<file path="config.mk">
export PLATFORM = asap7
export DESIGN_NAME = emu_ff_scan_ctrl
export DESIGN_NICKNAME = d
export VERILOG_FILES = /design/src/rtl/emu_ff_scan_ctrl.sv
export SDC_FILE = /design/constraint.sdc
export NUM_CORES = 1
export LEC_CHECK = 0
export BUFFER_PORTS_ARGS = -buffer_cell BUFx2_ASAP7_75t_R
export CORE_AREA = 2 2 13.2 13.4
export CORNER = BC
export DETAILED_ROUTE_END_ITERATION = 10
export DIE_AREA = 0 0 15.2 15.4
export PLACE_DENSITY = 0.79
export SLEW_MARGIN = 0
export SYNTH_ARGS = -nofsm -noshare
export SYNTH_HDL_FRONTEND = slang
export SYNTH_SLANG_ARGS = --single-unit
</file>
<file path="constraint.sdc">
# times in ps, capacitances in fF
create_clock -name clk_i -period 280 [get_ports clk_i]
set_clock_uncertainty 20 [all_clocks]
set_input_delay 14 -clock clk_i [delete_from_list [all_inputs] [get_ports clk_i]]
set_output_delay 14 -clock clk_i [all_outputs]
set_load 1 [all_outputs]
</file>
<file path="src/rtl/emu_ff_scan_ctrl.sv">
// emu_ff_scan_ctrl
//   Checkpoint dump/restore sequencer for the emulated DUT's flip-flop scan
//   chain. A dump halts the DUT and rotates the chain once through the
//   out_* valid/ready source. A restore halts the DUT and loads the chain from
//   the in_* valid/ready sink. Shifting only happens on a handshake, so stream
//   backpressure freezes the chain in place.
//
//   state   | meaning
//   --------+-----------------------------------------------------------
//   IDLE    | waiting for a command; halt follows the halt-hold flag
//   HALT    | one settle cycle with the DUT halted, no shifting
//   DUMP    | rotate chain, one beat per out_valid && out_ready
//   RESTORE | load chain, one beat per in_valid && in_ready
//   DONE    | one-cycle completion pulse, halt-hold flag updated
//
//   Ports
//     clk_i, rst_i                     clock, async active-high reset
//     cmd_valid_i/cmd_ready_o          command handshake
//     cmd_op_i (0 dump, 1 restore), cmd_beats_i, cmd_resume_i
//     done_o, busy_o                   completion pulse, activity flag
//     out_valid_o/out_ready_i/out_data_o   dump stream
//     in_valid_i/in_ready_o/in_data_i      restore stream
//     emu_halt_o, ff_scan_o, ff_dir_o, ff_sdi_o, ff_sdo_i   DUT scan port
module emu_ff_scan_ctrl #(
   parameter int DATA_WIDTH = 64,
   parameter int BEAT_W     = 16
) (
   input  logic                  clk_i,
   input  logic                  rst_i,
   input  logic                  cmd_valid_i,
   output logic                  cmd_ready_o,
   input  logic                  cmd_op_i,
   input  logic [BEAT_W-1:0]     cmd_beats_i,
   input  logic                  cmd_resume_i,
   output logic                  done_o,
   output logic                  busy_o,
   output logic                  out_valid_o,
   input  logic                  out_ready_i,
   output logic [DATA_WIDTH-1:0] out_data_o,
   input  logic                  in_valid_i,
   output logic                  in_ready_o,
   input  logic [DATA_WIDTH-1:0] in_data_i,
   output logic                  emu_halt_o,
   output logic                  ff_scan_o,
   output logic                  ff_dir_o,
   output logic [DATA_WIDTH-1:0] ff_sdi_o,
   input  logic [DATA_WIDTH-1:0] ff_sdo_i
);

   typedef enum logic [2:0] {
      S_IDLE, S_HALT, S_DUMP, S_RESTORE, S_DONE
   } state_t;

   state_t            state_q, state_d;
   logic [BEAT_W-1:0] cnt_q, cnt_d;
   logic [BEAT_W-1:0] beats_q, beats_d;
   logic              op_q, op_d;
   logic              resume_q, resume_d;
   logic              zero_q, zero_d;   // current command had zero beats
   logic              hold_q, hold_d;   // keep DUT halted while idle

   logic              last_beat;

   // beats_q is never zero in DUMP/RESTORE, so beats_q-1 cannot underflow there
   assign last_beat = (cnt_q == beats_q - BEAT_W'(1));

   always_ff @(posedge clk_i or posedge rst_i) begin
      if (rst_i) begin
         state_q  <= S_IDLE;
         cnt_q    <= '0;
         beats_q  <= '0;
         op_q     <= 1'b0;
         resume_q <= 1'b0;
         zero_q   <= 1'b0;
         hold_q   <= 1'b0;
      end else begin
         state_q  <= state_d;
         cnt_q    <= cnt_d;
         beats_q  <= beats_d;
         op_q     <= op_d;
         resume_q <= resume_d;
         zero_q   <= zero_d;
         hold_q   <= hold_d;
      end
   end

   always_comb begin
      state_d  = state_q;
      cnt_d    = cnt_q;
      beats_d  = beats_q;
      op_d     = op_q;
      resume_d = resume_q;
      zero_d   = zero_q;
      hold_d   = hold_q;
      case (state_q)
         S_IDLE: begin
            if (cmd_valid_i) begin
               op_d     = cmd_op_i;
               beats_d  = cmd_beats_i;
               resume_d = cmd_resume_i;
               cnt_d    = '0;
               zero_d   = (cmd_beats_i == '0);
               state_d  = (cmd_beats_i == '0) ? S_DONE : S_HALT;
            end
         end
         S_HALT: state_d = op_q ? S_RESTORE : S_DUMP;
         S_DUMP: begin
            if (out_ready_i) begin
               cnt_d = cnt_q + BEAT_W'(1);
               if (last_beat) state_d = S_DONE;
            end
         end
         S_RESTORE: begin
            if (in_valid_i) begin
               cnt_d = cnt_q + BEAT_W'(1);
               if (last_beat) state_d = S_DONE;
            end
         end
         S_DONE: begin
            state_d = S_IDLE;
            if (!zero_q) hold_d = op_q & ~resume_q;
         end
         default: state_d = S_IDLE;
      endcase
   end

   always_comb begin
      cmd_ready_o = 1'b0;
      done_o      = 1'b0;
      busy_o      = (state_q != S_IDLE);
      out_valid_o = 1'b0;
      in_ready_o  = 1'b0;
      emu_halt_o  = 1'b1;
      ff_scan_o   = 1'b0;
      ff_dir_o    = 1'b0;
      ff_sdi_o    = '0;
      out_data_o  = ff_sdo_i;
      case (state_q)
         S_IDLE: begin
            cmd_ready_o = 1'b1;
            emu_halt_o  = hold_q;
         end
         S_HALT: ;
         S_DUMP: begin
            out_valid_o = 1'b1;
            ff_scan_o   = out_ready_i;
         end
         S_RESTORE: begin
            in_ready_o = 1'b1;
            ff_dir_o   = 1'b1;
            ff_sdi_o   = in_data_i;
            ff_scan_o  = in_valid_i;
         end
         S_DONE: begin
            done_o = 1'b1;
            // a zero-beat command never halted, so leave halt where it was
            if (zero_q) emu_halt_o = hold_q;
         end
         default: ;
      endcase
   end

endmodule

</file>
# --- After elaboration in Yosys (flattened, before gate mapping) ---
# Index checks and enable logic that the tools add are counted.
word_totals:
  latchBits: 0
  regBits: 39
  memories: 0
  romBits: 0
  word_cells: 47
  ramBits: 0
  output_inout_bits: 136
op_classes:
  eq_ne: 8
  n_addsub: 2
  bitwise: 3
  multipliers: 0
  shift: 0
  n_div: 0
  muxes: 19
  reduce_logical: 8
  order_cmp: 0
ops:
  columns: ["operator", "count"]
  rows:
  - ["two-way mux 64 bit", 1]
  - ["two-way mux 16 bit", 3]
  - ["case mux 16 bit (3 select lines)", 1]
  - ["adder 16 x 1 -> 16 bit (second input constant)", 1]
  - ["equality test 16 bit", 1]
  - ["zero test 16 bit", 1]
  - ["subtractor 16 x 1 -> 16 bit (second input constant)", 1]
  - ["two-way mux 3 bit", 5]
  - ["case mux 3 bit (4 select lines)", 1]
  - ["equality test 3 x 2 -> 1 bit (second input constant)", 2]
  - ["two-way mux 1 bit", 6]
  - ["inequality test 2 bit (second input constant)", 3]
  - ["nonzero test 3 bit", 2]
  - ["case mux 1 bit (2 select lines)", 2]
  - ["AND reduction 2 bit", 2]
  - ["AND reduction 4 bit", 1]
  - ["equality test 3 x 1 -> 1 bit (second input constant)", 1]
  - ["equality test 3 bit (second input constant)", 1]
  - ["zero test 3 bit", 1]
  - ["AND reduction 3 bit", 1]
  - ["inverter 1 bit", 2]
  - ["AND 1 bit", 1]

# --- Longest topological paths before layout ---
# Gate-level depths: netlist of run 1.
logic_depth:
  depth_word: 5
  ltp_mapped: 8
  ltp_nobuf: 7

# --- Worst setup path after synthesis of run 1 ---
# No wires, ideal clock.
synth_timing:
  path_kind: "flip-flop to flip-flop"
  startpoint: "register cnt_q[3]"
  endpoint: "register cnt_q[15]"
  arrival_time_ps: 254.6
  path_slack_ps: -9.3
  stages_incl_launch_ff: 8
  path_cell_list: "DFFASRHQNx1 -> OR3x1 -> OR4x1 -> OR4x1 -> OR4x1 -> OR4x1 -> XOR2x2 -> AND2x2"
synth_via:
  elab_chain_len: 3
synth_rtl:
  columns: ["item", "line_no", "source"]
  rows:
  - ["start: declaration", "55", "logic [BEAT_W-1:0] cnt_q, cnt_d;"]
  - ["start signal: assignment", "78", "cnt_q <= cnt_d;"]
  - ["adder 16 x 1 -> 16 bit *", "109, 115", null]
  - ["two-way mux 16 bit, on equally long branches", "114, 108", null]
  - ["case mux 16 bit (3 select lines) *", "95", "case (state_q)"]
# Every way passes the cells marked *; elsewhere a longest branch is shown, timed or not. The select of a mux whose other input is x is not followed.
# A chain may end at the register's enable or synchronous reset.

# --- Worst setup path in the final report of run 1 ---
layout_timing:
  startpoint: "register state_q[0]"
  endpoint: "register cnt_q[15]"
layout_via:
  elab_chain_len: 3
layout_rtl:
  columns: ["item", "line_no", "source"]
  rows:
  - ["start: declaration", "54", "state_t state_q, state_d;"]
  - ["start signal: assignment", "77", "state_q <= state_d;"]
  - ["equality test 3 x 2 -> 1 bit or zero test 3 bit (tied branches)", "95", null]
  - ["inequality test 2 bit (no line) or nonzero test 3 bit (tied branches)", null, null]
  - ["AND reduction 4 bit (no line)", null, null]
# Parallel ways exist; a longest one is shown, timed or not.

==> results of run 1 <==
[flip-flops by register name, summed over array words and instances, names as in the netlist]
name / cells
op_q: 1
hold_q: 1
zero_q: 1
cnt_q: 16
beats_q: 16
resume_q: 1
state_q: 3
[worst max-delay path by stage]
stage	endpoint	slack (ps)
final	cnt_q[15]	10
after global routing	cnt_q[15]	7
after CTS	cnt_q[15]	13
after detailed placement	cnt_q[15]	16
after global placement	cnt_q[15]	18
after floorplan	cnt_q[15]	-0.7
[layout make-up]
type | count | area [um^2]
clock buffer | 6 | 0.685
clock inverter | 2 | 0.175
fill | 591 | 59.3
inverter | 22 | 0.962
multi-input combinational | 238 | 24.1
sequential | 39 | 14.8
tap | 82 | 2.39
tie | 39 | 1.71
timing repair buffer | 254 | 19.1
[power by group]
group | switching (mW) | leakage (nW) | internal, mW | total (mW)
clock network | 0.0771 | 0.663 | 0.0637 | 0.141
registers | 0.0473 | 4.49 | 0.250 | 0.297
logic | 0.243 | 33.1 | 0.365 | 0.608
[metrics by stage]
step,std cells,power [mW]
2_1_floorplan,423,0.715
3_3_place_gp,607,0.854
3_5_place_dp,607,0.863
4_1_cts,682,1.04
5_1_grt,682,1.08
6_report,682,1.05
[Yosys cell counts (all sizes together)]
cell,number,share of area
BUF,85,0.13
AND2,71,0.13
DFFASRHQN,39,0.32
NAND2,27,0.051
AND3,23,0.044
INV,22,0.021
OA21,21,0.047
XNOR2,15,0.052
OR4,11,0.024
AND4,10,0.022
NOR2,8,0.015
OAI21,8,0.020
OR3,8,0.015
OA211,7,0.018
AO21,6,0.011
XOR2,6,0.021
OR2,4,0.0076
OR5,4,0.010
AOI21,3,0.0076
NOR3,3,0.010
AND5,1,0.0025
AO31,1,0.0051
AOI22,1,0.0032
TIEHI,1,0.00095
[cells by family (layout without fill, tap and decap cells)]
kind of cell,Yosys count,count (layout),synth area share
and+or+nand+nor,170,170,0.337
buffers and inverters,107,284,0.156
AOI/OAI and AO/OA,47,47,0.112
DFF,39,39,0.321
xor gates and xnor gates,21,21,0.0731
other,1,39,0.000950
[layer usage]
| metal | track usage | wire [um] |
|---|---|---|
| M2 | 0.141 | 474 |
| M3 | 0.141 | 683 |
| M4 | 0.0265 | 147 |
| M5 | 0.0302 | 108 |
| M6 | 0.0136 | 27 |
| M7 | 0 | 0 |
[worst max-delay path, cell delays in order, from the launching register on]
cell	delay, ps
DFFASRHQNx1	57
INVx1	19
AND3x1	22
OR4x1	37
OR4x1	32
OR4x1	30
XOR2x2	26
AND2x2	14
[timing repair]
item,4_1_cts,5_1_grt
hold endpoints to repair,37,0
setup buffers,0,0
hold buffers,67,0
==> results.py, run 1 <==
metrics = {
    "cts": {
        "htreeDepth": 2,
        "clock-root-buffer": "BUFx4",
        "cts_sinks": 39,
        "clockBufferDepth": 2,
        "cts_tree": "done",
        "insertion_delay_ps": 44,
        "path_clk_slew_ps": 21,
        "cts_resized": 0,
        "numCtsBuffers": 5,
    },
    "die": {
        "rows": 41,
        "die_y_um": 15.4,
        "start_util": 0.374,
        "die_x_um": 15.2,
        "core-area_um2": 123,
        "ios": 287,
        "die-area_um2": 234,
    },
    "routing": {
        "viasPerCell": 6.30,
        "drtIter0Drc": 126,
        "drtPass1Iterations": 4,
        "detail-route-antenna-nets": 0,
        "vias": 4300,
        "avgRoutedWirePerCell_um": 2.11,
        "drc": 0,
        "routed_wl_um": 1440,
    },
    "place": {
        "port_buffers": 158,
        "place_congestion": 0.588,
        "hpwl_um": 1150,
        "preCtsSetupSlack_ps": 15.8,
        "place_area_um2": 58.1,
    },
    "timing": {
        "slew-limit-headroom": 0.787,
        "fin_ws_ps": 9.52,
        "period_share": 0.966,
        "period_minus_slack_ps": 270,
        "setup_tns_ps": 0,
        "holdWs_ps": 0.471,
        "tightest_slew_ps": 68.0,
        "finalSetupViolCount": 0,
        "slew_violations": 0,
        "finalHoldViolCount": 0,
        "rsz0062_at_grt": "no",
        "fmax_ghz": 3.70,
    },
    "worst_setup_path": {
        "crit_path_start": "state_q[0]",
        "worstSetupEndpointType": "flop",
        "crit_arrival_ps": 283,
        "criticalPathCategory": "flop to flop",
        "crit_path_max_fanout": 6,
        "worstSetupStartpointType": "flop",
        "crit_required_ps": 293,
        "r2r_slack_ps": 10,
        "r2r_end": "cnt_q[15]",
        "reg2reg_from": "state_q[0]",
        "ff2ff_path_depth": 7,
    },
    "finish": {
        "postLayoutCellArea_um2": 63.9,
        "final_util": 0.519,
        "diodes": 0,
        "final_common_cell": "BUFx2",
        "layout-drive-gt1-share": 0.645,
        "fin_nets": 750,
        "area_delta_synth_final_pct": 38.7,
        "layout_common_cells": "225 x BUFx2, 71 x AND2x2, 39 x DFFASRHQNx1, 39 x TIEHIx1, 27 x NAND2x1",
    },
    "yosys": {
        "synth_cells": 385,
        "synth.distinct_cells": 25,
        "seq_area_frac_synth": 0.321,
        "synth_area_um2": 46.1,
        "synth_warnings": 1,
        "ys_seq_elements": 39,
        "synth.avg_cell_area_um2": 0.120,
    },
    "run": {
        "maxCapViolCount": 0,
    },
    "grt": {
        "globalRouteOverflowTotal": 0,
        "grt_pass1_vias": 4088,
        "grt_max_degree": 67,
        "grt_util_all_layers": 0.0710,
        "grt_first_pass_wirelength_um": 2140,
    },
    "power_and_ir_drop": {
        "p_leak_nw": 38.3,
        "power_density_nw_per_um2": 16400,
        "ir_drop_uv": 6370,
    },
    "min_path": {
        "hold_path.startpoint": "cmd_beats_i[9]",
        "whs_path_depth": 5,
        "min_path_type": "input pin to flop",
        "min_to": "beats_q[9]",
    },
    "outcome": {
        "status": "finished clean",
    },
}
Note: power is estimated with default switching activity, not from simulation.
==> run 2, diff against run 1 <==
--- a/config.mk
+++ b/config.mk
@@ -10,7 +10,7 @@
 export CORNER = BC
 export DETAILED_ROUTE_END_ITERATION = 10
 export DIE_AREA = 0 0 15.2 15.4
-export PLACE_DENSITY = 0.79
+export PLACE_DENSITY = 0.84
 export SLEW_MARGIN = 0
 export SYNTH_ARGS = -nofsm -noshare
 export SYNTH_HDL_FRONTEND = slang
==> run 2 against run 1 <==
Net effect: critical path type unchanged; via count shrank 2.4%; non-clock buffer count shrank 10; design area decreased by 1.0%.
==> results.py, run 2 (synthesis results as in run 1) <==
metrics = {
    "grt": {
        "grt_first_pass_wirelength_um": 2160,
        "grt_util_all_layers": 0.0706,
        "grt_pass1_vias": 3958,
        "globalRouteOverflowTotal": 0,
        "grt_max_degree": 67,
    },
    "worst_setup_path": {
        "cp_top_family": "simple AND/OR/NAND/NOR gates",
        "criticalPathCategory": "flop to flop",
        "reg2reg_from": "cnt_q[3]",
        "cp_num_buf_inv": 0,
        "worstSetupPathDepth": 7,
        "ff2ff_path_depth": 7,
        "critPathSlowestCell": "DFFASRHQNx1",
        "crit_arrival_ps": 276,
        "crit_required_ps": 290,
        "crit_top_cell": "OR4x1",
        "slowest_delay_ps": 45,
        "r2r_slack_ps": 14,
        "r2r_end": "cnt_q[15]",
        "crit_path_max_fanout": 4,
        "worstSetupEndpointType": "flop",
        "crit_path_start": "cnt_q[3]",
        "path_cells": "OR3x1, OR4x1, OR4x1, OR4x1, OR4x1, XOR2x2, AND2x2",
        "worstSetupStartpointType": "flop",
        "crit_path_end": "cnt_q[15]",
    },
    "routing": {
        "m3WireLength_um": 649,
        "drc": 0,
        "drtPass1Iterations": 3,
        "detail-route-antenna-nets": 0,
        "wl_m4_um": 202,
        "drtIter0Drc": 115,
        "avgRoutedWirePerCell_um": 2.13,
        "wl_m2_um": 476,
        "routed_wl_um": 1430,
        "vias": 4196,
        "viasPerCell": 6.24,
    },
    "timing": {
        "slew-limit-headroom": 0.605,
        "holdWs_ps": 2.26,
        "fin_ws_ps": 13.5,
        "period_minus_slack_ps": 266,
        "tightest_slew_ps": 126,
        "finalSetupViolCount": 0,
        "period_share": 0.952,
        "slew_violations": 0,
        "setup_tns_ps": 0,
        "rsz0062_at_grt": "no",
        "finalHoldViolCount": 0,
        "fmax_ghz": 3.75,
    },
    "place": {
        "port_buffers": 158,
        "preCtsSetupSlack_ps": 17.2,
        "place_congestion": 0.600,
        "hpwl_um": 1180,
    },
    "cts": {
        "numCtsBuffers": 5,
        "path_clk_slew_ps": 17,
        "cts_tree": "done",
        "cts_resized": 0,
        "insertion_delay_ps": 42,
        "cts_setup_buffers": 0,
        "htreeDepth": 2,
        "clock-root-buffer": "BUFx4",
        "cts_sinks": 39,
        "clockBufferDepth": 2,
    },
    "finish": {
        "final_common_cell": "BUFx2",
        "reg_top3": "beats_q: 16 flops, cnt_q: 16 flops, state_q: 3 flops",
        "diodes": 0,
        "area_delta_synth_final_pct": 37.3,
        "fin_nets": 740,
        "layout_common_cells": "219 x BUFx2, 71 x AND2x2, 39 x DFFASRHQNx1, 39 x TIEHIx1, 27 x NAND2x1",
        "fill_cells": 528,
        "final_util": 0.513,
        "layout-drive-gt1-share": 0.639,
    },
    "die": {
        "die_x_um": 15.2,
        "die-area_um2": 234,
        "core-area_um2": 123,
        "start_util": 0.374,
        "die_y_um": 15.4,
        "ios": 287,
        "rows": 41,
    },
    "outcome": {
        "status": "finished clean",
    },
    "power_and_ir_drop": {
        "ir_drop_uv": 5830,
        "power_density_nw_per_um2": 16700,
        "p_leak_nw": 37.7,
        "power_mw": 1.05,
    },
    "min_path": {
        "min_path_type": "input pin to flop",
    },
    "run": {
        "maxCapViolCount": 0,
    },
}
==> run 2: layout make-up <==
type | instances | area (um^2) | area share
multi-input combinational | 238 | 24.1 | 0.381
timing repair buffer | 244 | 18.3 | 0.290
sequential | 39 | 14.8 | 0.234
tap | 82 | 2.39 | 0.0378
tie | 39 | 1.71 | 0.0270
inverter | 22 | 0.962 | 0.0152
clock buffer | 7 | 0.919 | 0.0145
clock inverter | 1 | 0.0729 | 0.00115
==> run 2: how the worst min path moves through the flow <==
stage                              start              to  slack, ps  cells past startpoint
final                     cmd_beats_i[6]      beats_q[6]          2                      5
after global routing      cmd_beats_i[4]      beats_q[4]          2                      5
after CTS                 cmd_beats_i[9]      beats_q[9]        0.2                      5
after detailed placement    ff_sdo_i[10]  out_data_o[10]          8                      0
after global placement      ff_sdo_i[10]  out_data_o[10]          8                      0
after floorplan             cmd_resume_i        resume_q         -1                      1
==> run 2: through the flow <==
| step | std cells | cell area [um^2] |
|---|---|---|
| 2_1_floorplan | 423 | 47.7 |
| 3_3_place_gp | 603 | 57.8 |
| 3_5_place_dp | 603 | 57.8 |
| 4_1_cts | 672 | 63.2 |
| 5_1_grt | 672 | 63.2 |
| 6_report | 672 | 63.2 |
==> run 2: layer usage <==
metal,part of all wire,track usage
M5,0.060,0.0256
M7,0.0014,0.00143
M3,0.45,0.137
M6,0.0077,0.00732
M2,0.33,0.142
M4,0.14,0.0363
==> run 2: worst min-delay path: stages <==
cell and delay (ps):
BUFx2 10, BUFx2 13, BUFx2 12, OA21x2 15, BUFx2 12
==> run 2: timing repair <==
item,in CTS,in global routing
hold buffers,61,0
setup endpoints to repair,0,0
endpoints found under the hold margin,40,0
==> run 2: power breakdown <==
part	internal [mW]	leakage, nW	switching (mW)	total (mW)
logic	0.360	32.4	0.240	0.600
registers	0.250	4.49	0.0475	0.298
clock network	0.0846	0.810	0.0716	0.156
total	0.695	37.7	0.359	1.05
==> run 3, diff against run 2 <==
--- a/config.mk
+++ b/config.mk
@@ -6,11 +6,11 @@
 export NUM_CORES = 1
 export LEC_CHECK = 0
 export BUFFER_PORTS_ARGS = -buffer_cell BUFx2_ASAP7_75t_R
-export CORE_AREA = 2 2 13.2 13.4
+export CORE_AREA = 2 2 12.6 12.8
 export CORNER = BC
 export DETAILED_ROUTE_END_ITERATION = 10
-export DIE_AREA = 0 0 15.2 15.4
-export PLACE_DENSITY = 0.84
+export DIE_AREA = 0 0 14.6 14.8
+export PLACE_DENSITY = 0.89
 export SLEW_MARGIN = 0
 export SYNTH_ARGS = -nofsm -noshare
 export SYNTH_HDL_FRONTEND = slang
==> constraint.sdc (replaced) <==
# times in ps, capacitances in fF
create_clock -name clk_i -period 260 [get_ports clk_i]
set_clock_uncertainty 20 [all_clocks]
set_input_delay 13 -clock clk_i [delete_from_list [all_inputs] [get_ports clk_i]]
set_output_delay 13 -clock clk_i [all_outputs]
set_load 1 [all_outputs]
==> run 3 against run 2 <==
Net effect: combinational power increased by 15%; sequential power increased by 6%; count of clock-buffer cells in the layout increased by 1; cell count increased by 1.2%; power increased by 8.0%; maximum frequency increased by 0.39%; critical path depth increased by 2; hold slack got worse by 2.5 ps; the flow now finishes with violations (hold timing, setup timing); critical endpoint is now cnt_q[4].
==> results.py, run 3 (synthesis results as in run 1) <==
metrics = {
    "worst_setup_path": {
        "r2r_end": "cnt_q[4]",
        "critPathSlowestCell": "DFFASRHQNx1",
        "criticalPathCategory": "flop to flop",
        "crit_required_ps": 266,
        "crit_path_max_fanout": 6,
        "worstSetupEndpointType": "flop",
        "crit_path_end": "cnt_q[4]",
        "crit_path_start": "state_q[1]",
        "path_cells": "BUFx3, NAND2x1, OA211x2, OR4x1, BUFx6f, OR3x1, OR2x2, XNOR2x2, AND2x2",
        "slowest_delay_ps": 49,
        "reg2reg_from": "state_q[1]",
        "ff2ff_path_depth": 9,
        "r2r_slack_ps": -5,
        "worstSetupStartpointType": "flop",
        "crit_arrival_ps": 271,
    },
    "timing": {
        "period_share": 1.02,
        "tightest_slew_ps": 89.8,
        "slew-limit-headroom": 0.719,
        "finalHoldViolCount": 2,
        "finalSetupViolCount": 2,
        "rsz0062_at_grt": "yes",
        "fin_ws_ps": -5.45,
        "slew_violations": 0,
        "holdWs_ps": -0.267,
        "setup_tns_ps": -8.99,
        "fmax_ghz": 3.77,
        "period_minus_slack_ps": 265,
    },
    "routing": {
        "drc": 0,
        "viasPerCell": 6.37,
        "drtIter0Drc": 99,
        "avgRoutedWirePerCell_um": 2.18,
        "detail-route-antenna-nets": 0,
        "routed_wl_um": 1480,
        "drtPass1Iterations": 4,
        "vias": 4333,
    },
    "cts": {
        "clockBufferDepth": 2,
        "numCtsBuffers": 5,
        "cts_sinks": 39,
        "clock-root-buffer": "BUFx2",
        "htreeDepth": 2,
        "path_clk_slew_ps": 27,
        "cts_tree": "done",
        "insertion_delay_ps": 39,
    },
    "grt": {
        "grt_max_degree": 67,
        "grt_util_all_layers": 0.0785,
        "grt_first_pass_wirelength_um": 2160,
        "grt_pass1_vias": 4035,
        "globalRouteOverflowTotal": 0,
    },
    "power_and_ir_drop": {
        "power_mw": 1.14,
        "power_density_nw_per_um2": 17600,
        "p_leak_nw": 39.6,
        "ir_drop_uv": 4690,
    },
    "place": {
        "preCtsSetupSlack_ps": 0.484,
        "port_buffers": 158,
        "place_congestion": 0.636,
        "hpwl_um": 1160,
    },
    "run": {
        "maxCapViolCount": 0,
    },
    "die": {
        "die_x_um": 14.6,
        "rows": 39,
        "die-area_um2": 216,
        "core-area_um2": 111,
        "ios": 287,
        "start_util": 0.415,
        "die_y_um": 14.8,
    },
    "min_path": {
        "min_path_type": "input pin to async pin",
    },
    "finish": {
        "fin_nets": 752,
        "area_delta_synth_final_pct": 40.2,
        "layout_common_cells": "221 x BUFx2, 69 x AND2x2, 39 x DFFASRHQNx1, 39 x TIEHIx1, 38 x BUFx3",
        "final_common_cell": "BUFx2",
        "final_util": 0.582,
        "diodes": 0,
        "reg_top3": "beats_q: 16 flops, cnt_q: 16 flops, state_q: 3 flops",
        "layout-drive-gt1-share": 0.656,
    },
    "outcome": {
        "violations": "hold timing, setup timing",
        "status": "finished, violations left",
    },
}
==> run 3: final cells by class <==
| class | instances | area, um^2 |
|---|---|---|
| Tap cell | 78 | 2.27 |
| Timing Repair Buffer | 256 | 19.6 |
| Tie cell | 39 | 1.71 |
| Clock buffer | 8 | 0.744 |
| Inverter | 22 | 0.962 |
| Sequential cell | 39 | 14.8 |
| Multi-Input combinational cell | 238 | 24.5 |
| Fill cell | 483 | 46.3 |
==> run 3: stage by stage <==
step           instances  cell area [um^2]  hold WS [ps]
3_5_place_dp         610              58.8          6.02
5_1_grt              680              64.6         0.699
3_3_place_gp         610              58.8          6.02
4_1_cts              674              63.6         0.429
6_report             680              64.6        -0.267
2_1_floorplan        423              47.9         -2.12
==> run 3: worst max-delay path: cells and delay by family, from the launching register on <==
kind | cells | cell delay [ps]
compound gates | 1 | 30
xor+xnor | 1 | 21
buf+inv | 2 | 34
flops | 1 | 49
simple gates | 5 | 96
==> run 3: per-layer routing <==
| metal | GRT usage | up-vias | wire length, um | share of wire |
|---|---|---|---|---|
| M1 | - | 1586 | - | - |
| M2 | 0.155 | 2189 | 480 | 0.32 |
| M3 | 0.156 | 332 | 675 | 0.46 |
| M4 | 0.0378 | 188 | 205 | 0.14 |
| M5 | 0.0290 | 38 | 106 | 0.072 |
| M6 | 0.00934 | 0 | 15 | 0.010 |
| M7 | 0 | - | 0 | 0 |
==> run 3: repair_timing <==
action | CTS | global route
endpoints found under the hold margin | 58 | 0
gates cloned | 0 | 0
setup buffers | 0 | 6
hold buffers | 56 | 0
setup endpoints to repair | 1 | 27
pin swaps | 0 | 6
resized for setup | 1 | 10
==> run 3: where the power goes <==
part	internal [mW]	switching, mW	total [mW]
Sequential	0.269	0.0463	0.315
Clock	0.0616	0.0727	0.134
Combinational	0.413	0.276	0.688
==> run 3: worst min path at each step <==
stage,start,to,slack [ps]
detailed placement,ff_sdo_i[17],out_data_o[17],6
global placement,ff_sdo_i[17],out_data_o[17],6
global route,cmd_op_i,op_q,0.7
finish,rst_i,op_q,-0.3
CTS,cmd_resume_i,resume_q,0.4
floorplan,cmd_resume_i,resume_q,-2
